`src/rtl/serial_subtractor.sv`:
```
// Bit-serial subtractor: computes a - b - bin LSB first over WIDTH cycles.
// Optional signed-overflow output ovf is enabled by defining SERIAL_SUB_OVF_EN.
module serial_subtractor #(
  parameter int WIDTH = 4
) (
  input  logic             clkout,
  input  logic             rst,
  input  logic [WIDTH-1:0] a,
  input  logic [WIDTH-1:0] b,
  input  logic             bin,
  input  logic             load,
  output logic             ready,
  output logic [WIDTH-1:0] diff,
  output logic             bout,
`ifdef SERIAL_SUB_OVF_EN
  output logic             ovf,
`endif
  output logic             done
);

  typedef enum logic [1:0] {
    IDLE,
    BUSY,
    DONE
  } state_t;

  localparam logic [WIDTH-1:0] LAST = (WIDTH)'(WIDTH - 1);

  state_t           state;
  state_t           nstate;
  logic [WIDTH-1:0] ra;
  logic [WIDTH-1:0] rb;
  logic [WIDTH-1:0] cnt;
  logic             br;
  logic             d;
  logic             nbr;
  logic             last;
  logic             start;

  assign d     = ra[0] ^ rb[0] ^ br;
  assign nbr   = (~ra[0] & rb[0]) | (~(ra[0] ^ rb[0]) & br);
  assign last  = (cnt == LAST);
  assign start = (state == IDLE) && load;

  always_ff @(posedge clkout or negedge rst) begin
    if (!rst) begin
      state <= IDLE;
    end else begin
      state <= nstate;
    end
  end

  always_comb begin
    nstate = state;
    unique case (state)
      IDLE:    nstate = load ? BUSY : IDLE;
      BUSY:    nstate = last ? DONE : BUSY;
      DONE:    nstate = IDLE;
      default: nstate = IDLE;
    endcase
  end

  always_comb begin
    ready = (state == IDLE);
    done  = (state == DONE);
  end

  // Operands shift right so bit 0 is always the current column.
  always_ff @(posedge clkout or negedge rst) begin
    if (!rst) begin
      ra   <= '0;
      rb   <= '0;
      br   <= 1'b0;
      cnt  <= '0;
      diff <= '0;
      bout <= 1'b0;
    end else if (start) begin
      ra   <= a;
      rb   <= b;
      br   <= bin;
      cnt  <= '0;
      diff <= '0;
      bout <= 1'b0;
    end else if (state == BUSY) begin
      ra   <= ra >> 1;
      rb   <= rb >> 1;
      br   <= nbr;
      cnt  <= cnt + 1'b1;
      diff <= {d, diff[WIDTH-1:1]};
      if (last) begin
        bout <= nbr;
      end
    end
  end

`ifdef SERIAL_SUB_OVF_EN
  // Borrow into the MSB column is br while the last bit is processed.
  always_ff @(posedge clkout or negedge rst) begin
    if (!rst) begin
      ovf <= 1'b0;
    end else if (start) begin
      ovf <= 1'b0;
    end else if ((state == BUSY) && last) begin
      ovf <= br ^ nbr;
    end
  end
`endif

endmodule

```
`config.mk`:
```
export PLATFORM = asap7
export DESIGN_NAME = serial_subtractor
export DESIGN_NICKNAME = d
export VERILOG_FILES = /design/src/rtl/serial_subtractor.sv
export SDC_FILE = /design/constraint.sdc
export NUM_CORES = 1
export LEC_CHECK = 0
export BUFFER_PORTS_ARGS = -buffer_cell BUFx2_ASAP7_75t_R
export CORE_MARGIN = 2
export CORE_UTILIZATION = 50
export CORNER = TC
export CTS_BUF_LIST = BUFx4_ASAP7_75t_R BUFx8_ASAP7_75t_R
export DETAILED_ROUTE_END_ITERATION = 10
export PLACE_DENSITY = 0.7
export SYNTH_ARGS = -nofsm -noshare
export SYNTH_HDL_FRONTEND = slang
export SYNTH_SLANG_ARGS = --single-unit
```
`constraint.sdc`:
```
# times in ps, capacitances in fF
create_clock -name clkout -period 240 [get_ports clkout]
set_input_delay 36 -clock clkout [delete_from_list [all_inputs] [get_ports clkout]]
set_output_delay 36 -clock clkout [all_outputs]
set_load 10 [all_outputs]
```
==> results of run 1 <==
[power by group through the flow]
stage | clock network, mW | logic [mW] | registers (mW)
floorplan | 0 | 0.262 | 0.180
global placement | 0 | 0.295 | 0.184
detailed placement | 0 | 0.297 | 0.185
CTS | 0.0516 | 0.307 | 0.180
global route | 0.0550 | 0.322 | 0.182
finish | 0.0512 | 0.308 | 0.180
[area by class of cell]
type,count,area [um2]
fillers,145,8.835
flip-flops and latches,20,7.582
multi-input cells,52,5.803
repair buffers,25,2.027
well taps,38,1.108
inverters,20,0.8894
tie cells,20,0.8748
clock buffers,3,0.3062
[repair_timing]
item,CTS,global route
setup buffers,3,0
pin swaps,0,0
gates resized for setup,2,2
endpoints found under the hold margin,20,0
endpoints found under the setup margin,2,2
hold buffers,1,0
[worst max-delay path: stages (launching register included)]
cell	delay, ps
DFFASRHQNx1	64
BUFx3	26
INVx2	9
AND2x2	20
BUFx4f	26
[cells by family (layout without fill, tap and decap cells)]
family / count (synthesis) / in the layout / share of synthesized area
AOI/OAI and AO/OA: 35 / 35 / 0.2679
buffers and inverters: 26 / 48 / 0.09617
DFF: 20 / 20 / 0.5103
and+or+nand+nor: 16 / 16 / 0.1089
adders and majority gates: 1 / 1 / 0.01374
other: 1 / 20 / 0.002944
[cells in the mapped netlist (all sizes together)]
cell and number:
NAND2 1, OAI21 1, DFFASRHQN 20, TIEHI 1
OA31 1, OR5 3, OR3 1, AND5 1
AND2 3, OA21 1, AOI211 2, OA211 6
FA 1, AND4 1, NOR2 2, NAND3 1
AO21 16, INV 20, BUF 6, AO32 7
AO31 1, AND3 3
[per-stage QoR]
stage	area, um2	hold WS [ps]
4_1_cts	18.55	3.175
3_3_place_gp	17.88	51.12
3_5_place_dp	17.88	51.27
2_1_floorplan	15.69	14.84
5_1_grt	18.59	1.830
6_report	18.59	3.349
[worst max path at each step]
stage                    endpoint  cells after the start          startpoint  slack (ps)
2_1_floorplan  cnt[2]$_DFFE_PN0P_                      4  state[1]$_DFF_PN0_          33
3_3_place_gp                 done                      3  state[1]$_DFF_PN0_           7
3_5_place_dp                 done                      3  state[1]$_DFF_PN0_           4
4_1_cts                     ready                      3  state[0]$_DFF_PN0_           3
5_1_grt                      done                      4  state[1]$_DFF_PN0_           1
6_report                     done                      4  state[1]$_DFF_PN0_           7
[routing by layer]
metal  GRT usage  up-vias
M7             0        -
M6             0        0
M5       0.01939        0
M4       0.01642       13
M3       0.07236       56
M2       0.08622      565
M1             -      408
[placed cells by master (no fill, tap or decap), drive strengths merged]
cell type,instances
AND2,3
AND3,3
AND4,1
AND5,1
AO21,16
AO31,1
AO32,7
AOI211,2
BUF,28
DFFASRHQN,20
FA,1
INV,20
NAND2,1
NAND3,1
NOR2,2
OA21,1
OA211,6
OA31,1
OAI21,1
OR3,1
OR5,3
TIEHI,20
[registers in the layout (all words and copies together) (netlist names)]
register / count
br: 1
diff: 4
state: 2
bout: 1
ra: 4
rb: 4
cnt: 4
==> summary.txt, run 1 <==
r2r setup slk: 9 ps
Final ANT Viol Nets: 0
synth-to-layout area growth: 25.12%
GRT overflow: 0
clock slew at reported path FFs: 21 ps
HP Start: a[3]
worst skew pair latency: 51 ps
wire length on M2: 107 um
antenna fix cells: 0
worst slew pin tran: 85.54 ps
NetSw: 0.2326 mW
WHS Path Cells: 2
top cell type by total area after synthesis: DFFASRHQNx1
min cycle time layout: 233.0 ps
drt total wl: 285 um
Synth Area per Inst: 0.1501 um2
detailed-route DRC error count: 0
share of cells above drive strength 1: 0.3214
CP Class: register to output port
clock network power share: 0.095
cell area power density: 28980 nW/um2
Seq/Total Area, Yosys: 0.5103
Post-Syn Instances: 99
Root Driver: BUFx4
pin count of the biggest net entering global routing: 21
synth unique cells: 26
Row Count: 19
Setup TNS: 0 ps
Worst IR Drop VDD: 0.01412 V
RSZ-0062 raised after global routing: no
DRT Pass-1 Iters: 3
vias per std cell: 5.854
IO buf count: 18
Sw Ratio: 0.4318
CP required: 204 ps
placed insts: 171
Setup-failing EPs final: 0
post-synth top area share: 0.5103
die height: 9.451 um
final core occ: 0.6778
RePlAce Congestion: 0.5056
worst clock skew: 2.401 ps
fin nets: 155
Sequential Power Share: 0.333
mapped cell area: 14.86 um2
max cap viols: 0
CTS tree: done
Worst R2R Path Depth: 5
vias in the first global route: 981
Final Hold Fails: 0
H-tree level count: 1
M3 wire len: 132 um
Synth warnings: 1
io pins: 19
worst min path class: input port to register
fin crit share: 0.9707
relative slew slack: 0.7327
routed len/inst: 1.601 um
die area: 89.32 um2
initial core utilization: 0.5417
CP arrival: 197 ps
first-pass GRT wire length: 458 um
clock buffer depth: 2
chip width: 9.451 um
outcome: finished, final reports clean
final worst slack: 7.034 ps
total core area: 27.43 um2
critical path launch point type: register
final HPWL from detailed placement: 210.2 um
total global-route track usage: 0.03956
DR vias: 1042
final std cells w/o fill: 178
Hold Path End: ra[3]$_DFFE_PN0P_
total CTS buffers: 3
dpl ws: 3.709 ps
crit path max fanout: 3
Int Pwr: 0.3060 mW
Gate power share: 0.572
nature of the critical path endpoint: output port
Clock Sinks: 20
post-synthesis register bit count: 20
max-slew violations: 0
DR top layer: M5
M4 wire len: 25 um
reg2reg start: state[1]$_DFF_PN0_
Worst R2R End: rb[1]$_DFFE_PN0P_
LEAKAGE: 11.76 nW
total power: 0.5387 mW
Iteration-0 DRC Markers: 27
Synth area leaders: DFFASRHQNx1 51%, AO21x1 7.7%, INVx1 5.9%, AO32x1 5.5%, OA211x2 4.7%
FMAX: 4292 MHz
(Power assumes the default switching activity.)
==> run 2, diff against run 1 <==
- CORE_MARGIN: 2 -> not set
==> summary.txt, run 2 (same netlist as run 1, synthesis figures left out) <==
critical path launch point type: register
Hold Slack: 3.062 ps
crit path max fanout: 6
fin crit share: 0.9571
total global-route track usage: 0.06142
min cycle time layout: 229.7 ps
GRT overflow: 0
worst clock skew: 2.215 ps
chip width: 7.451 um
relative slew slack: 0.7295
FMAX: 4353 MHz
DR vias: 1086
CP Class: register to output port
Setup-failing EPs final: 0
share of cells above drive strength 1: 0.3262
clock buffer depth: 2
vias in the first global route: 1013
CTS tree: done
drt total wl: 263 um
routed len/inst: 1.469 um
max-slew violations: 0
Iteration-0 DRC Markers: 20
most frequent cells in the layout: 20 x DFFASRHQNx1, 20 x TIEHIx1, 19 x INVx1, 17 x BUFx2, 13 x AO21x1
final worst slack: 10.29 ps
Worst IR Drop VDD: 0.01655 V
LEAKAGE: 11.88 nW
Setup TNS: 0 ps
RePlAce Congestion: 0.4711
worst min path class: input port to register
CP arrival: 194 ps
max cap viols: 0
H-tree level count: 1
dpl ws: 22.24 ps
CP required: 204 ps
die height: 7.451 um
nature of the critical path endpoint: output port
total core area: 27.70 um2
io pins: 19
final HPWL from detailed placement: 194.6 um
pin count of the biggest net entering global routing: 21
Final Hold Fails: 0
total CTS buffers: 3
first-pass GRT wire length: 453 um
Clock Sinks: 20
die area: 55.52 um2
clock slew at reported path FFs: 22 ps
worst slew pin tran: 86.57 ps
DRT Pass-1 Iters: 2
detailed-route DRC error count: 0
Final ANT Viol Nets: 0
worst skew pair latency: 51 ps
fill count: 142
antenna fix cells: 0
initial core utilization: 0.5363
outcome: finished, final reports clean
synth-to-layout area growth: 26.50%
vias per std cell: 6.067
final core occ: 0.6784
Row Count: 19
RSZ-0062 raised after global routing: no
Root Driver: BUFx4
cell area power density: 29790 nW/um2
fin nets: 155
total power: 0.5599 mW
IO buf count: 18
==> run 2: power breakdown <==
part	internal, mW	switching, mW	total (mW)
Sequential	0.152	0.0306	0.182
Combinational	0.136	0.175	0.312
Clock	0.0365	0.0294	0.0660
==> run 2: area by class of cell <==
class                           count  area, um2  area share
Clock buffer                        4     0.4811     0.02560
Tap cell                           38      1.108     0.05896
Sequential cell                    20      7.582      0.4034
Inverter                           20     0.8894     0.04732
Tie cell                           20     0.8748     0.04655
Multi-Input combinational cell     52      5.803      0.3088
Timing Repair Buffer               25      2.056      0.1094
==> run 2: path summary, 6_finish.rpt <==
path                                         start             endpoint  slack [ps]  cells after the start
worst min-delay path                          a[3]    ra[3]$_DFFE_PN0P_           3                      2
worst max-delay path            state[0]$_DFF_PN0_                ready          10                      3
worst max register to register  state[1]$_DFF_PN0_    ra[2]$_DFFE_PN0P_          17                      4
max in group asynchronous                      rst   cnt[1]$_DFFE_PN0P_         210                      2
min in group asynchronous                      rst  diff[0]$_DFFE_PN0P_           7                      2
worst min register to register    bout$_DFFE_PN0P_     bout$_DFFE_PN0P_          63                      1
==> run 2: worst max-delay path: stages (launching register included) <==
cell and delay, ps:
DFFASRHQNx1 67, BUFx6f 26, AND2x2 20, BUFx3 29
==> run 2: metal layers <==
metal / wire length (um) / track usage / part of all wire / vias up
M3: 118 / 0.1083 / 0.45 / 70
M1: - / - / - / 409
M4: 26 / 0.02246 / 0.099 / 12
M2: 103 / 0.1440 / 0.39 / 595
M7: 0 / 0 / 0 / -
M6: 0 / 0 / 0 / 0
M5: 14 / 0.02956 / 0.053 / 0
==> run 2: repair_timing <==
action                                 in CTS  in global routing
setup endpoints to repair                   2                  2
setup buffers                               2                  1
endpoints found under the hold margin      20                  0
gates cloned                                0                  0
gates resized for setup                     3                  1
hold buffers                                1                  0
==> run 2: per-stage QoR <==
step                      instances  cell area, um2
after global placement          171           17.88
after global routing            179           18.79
after detailed placement        171           17.88
final                           179           18.79
after floorplan                 118           15.69
after CTS                       178           18.65
==> run 3, diff against run 2 <==
- clock period: 240 -> 295 ps (I/O delays scaled with it)
==> summary.txt, run 3 (same netlist as run 1, synthesis figures left out) <==
worst min path class: input port to asynchronous set/reset pin
Iteration-0 DRC Markers: 33
Setup TNS: 0 ps
die height: 7.451 um
LEAKAGE: 11.06 nW
vias in the first global route: 984
fin nets: 152
total CTS buffers: 3
FMAX: 3673 MHz
IO buf count: 18
DR vias: 1092
relative slew slack: 0.7273
footprint of the multi-input gates: 5.803 um2
Worst path max stage delay: 80 ps
RePlAce Congestion: 0.4686
Clock Sinks: 20
placed cell area: 17.73 um2
max cap viols: 0
slowest CP cell: DFFASRHQNx1
clock buffer depth: 2
die area: 55.52 um2
fill count: 149
cts hold-fix bufs: 0
design area: 18.23 um2
GRT overflow: 0
CTS tree: done
clock slew at reported path FFs: 21 ps
RSZ-0062 raised after global routing: no
fin crit share: 0.9230
first-pass GRT wire length: 429 um
initial core utilization: 0.5363
worst slew pin tran: 87.26 ps
Hold Slack: -0.08198 ps
CP Class: register to output port
most frequent cells in the layout: 20 x DFFASRHQNx1, 20 x TIEHIx1, 19 x INVx1, 18 x BUFx2, 13 x AO21x1
total global-route track usage: 0.05701
CP required: 251 ps
total power: 0.4296 mW
outcome: finished with violations
detailed-route DRC error count: 0
pin count of the biggest net entering global routing: 21
Final Hold Fails: 1
io pins: 19
H-tree level count: 1
Setup-failing EPs final: 0
crit path max fanout: 11
antenna fix cells: 0
nature of the critical path endpoint: output port
worst clock skew: 2.676 ps
vias per std cell: 6.240
drt total wl: 261 um
max-slew violations: 0
worst skew pair latency: 51 ps
synth-to-layout area growth: 22.67%
register area: 7.582 um2
placed insts: 170
final std cells w/o fill: 175
critical path launch point type: register
cell area power density: 23570 nW/um2
DRT Pass-1 Iters: 2
min cycle time layout: 272.3 ps
chip width: 7.451 um
final HPWL from detailed placement: 189.6 um
Row Count: 19
CP arrival: 228 ps
Root Driver: BUFx4
failing checks: negative hold slack
Worst IR Drop VDD: 0.01374 V
total core area: 27.70 um2
Final ANT Viol Nets: 0
share of cells above drive strength 1: 0.3066
CP Cell Sequence: BUFx3, AND2x2, BUFx2
routed len/inst: 1.491 um
## run 3: cell types whose count changed in the layout (fill, tap and decap cells not counted)
| cell | previous run | this run |
|---|---|---|
| BUFx2 | 17 | 18 |
| BUFx3 | 6 | 4 |
| BUFx6f | 2 | 0 |
| BUFx8 | 1 | 0 |
## run 3: layer usage
metal / GRT usage / vias to the layer above / wire (um)
M5: 0.02439 / 0 / 14
M7: 0 / - / 0
M4: 0.01594 / 12 / 21
M3: 0.1012 / 79 / 117
M6: 0 / 0 / 0
M1: - / 402 / -
M2: 0.1406 / 599 / 108
## run 3: area by class of cell
type / instances / share of cell area
clock buffer: 3 / 0.01680
inverter: 20 / 0.04880
multi-input combinational: 52 / 0.3184
sequential: 20 / 0.4160
tap: 38 / 0.06080
tie: 20 / 0.04800
timing repair buffer: 22 / 0.09120
## run 3: final timing paths
path / start / end / slack [ps] / depth (start not counted)
setup reg to reg: state[1]$_DFF_PN0_ / ra[1]$_DFFE_PN0P_ / 70 / 4
min in group clkout: a[3] / ra[3]$_DFFE_PN0P_ / 12 / 2
hold reg to reg: bout$_DFFE_PN0P_ / bout$_DFFE_PN0P_ / 65 / 1
setup / recovery: state[0]$_DFF_PN0_ / ready / 23 / 3
hold / removal: rst / diff[1]$_DFFE_PN0P_ / -0.08 / 1
max in group asynchronous: rst / state[0]$_DFF_PN0_ / 273 / 1
## run 3: worst max-delay path, delay by kind of cell, from the launching register on
kind	cells	cell delay [ps]
DFF	1	80
buffers and inverters	2	73
and+or+nand+nor	1	23
## run 3: metrics by stage
| stage | utilization | worst slack, ps |
|---|---|---|
| final | 0.6579 | 22.72 |
| after global routing | 0.6579 | 15.16 |
| after CTS | 0.6516 | 1.789 |
| after detailed placement | 0.6400 | 41.96 |
| after global placement | 0.6400 | 45.95 |
| after floorplan | - | 86.06 |
## run 3: power breakdown
part | switching (mW) | leakage, nW | internal (mW) | total, mW
registers | 0.0269 | 3.27 | 0.123 | 0.150
clock network | 0.0226 | 0.358 | 0.0186 | 0.0412
logic | 0.138 | 7.44 | 0.100 | 0.238
## run 3: timing repair
action / CTS / global route
endpoints found under the setup margin: 1 / 1
gates resized for setup: 1 / 0
setup buffers: 0 / 2
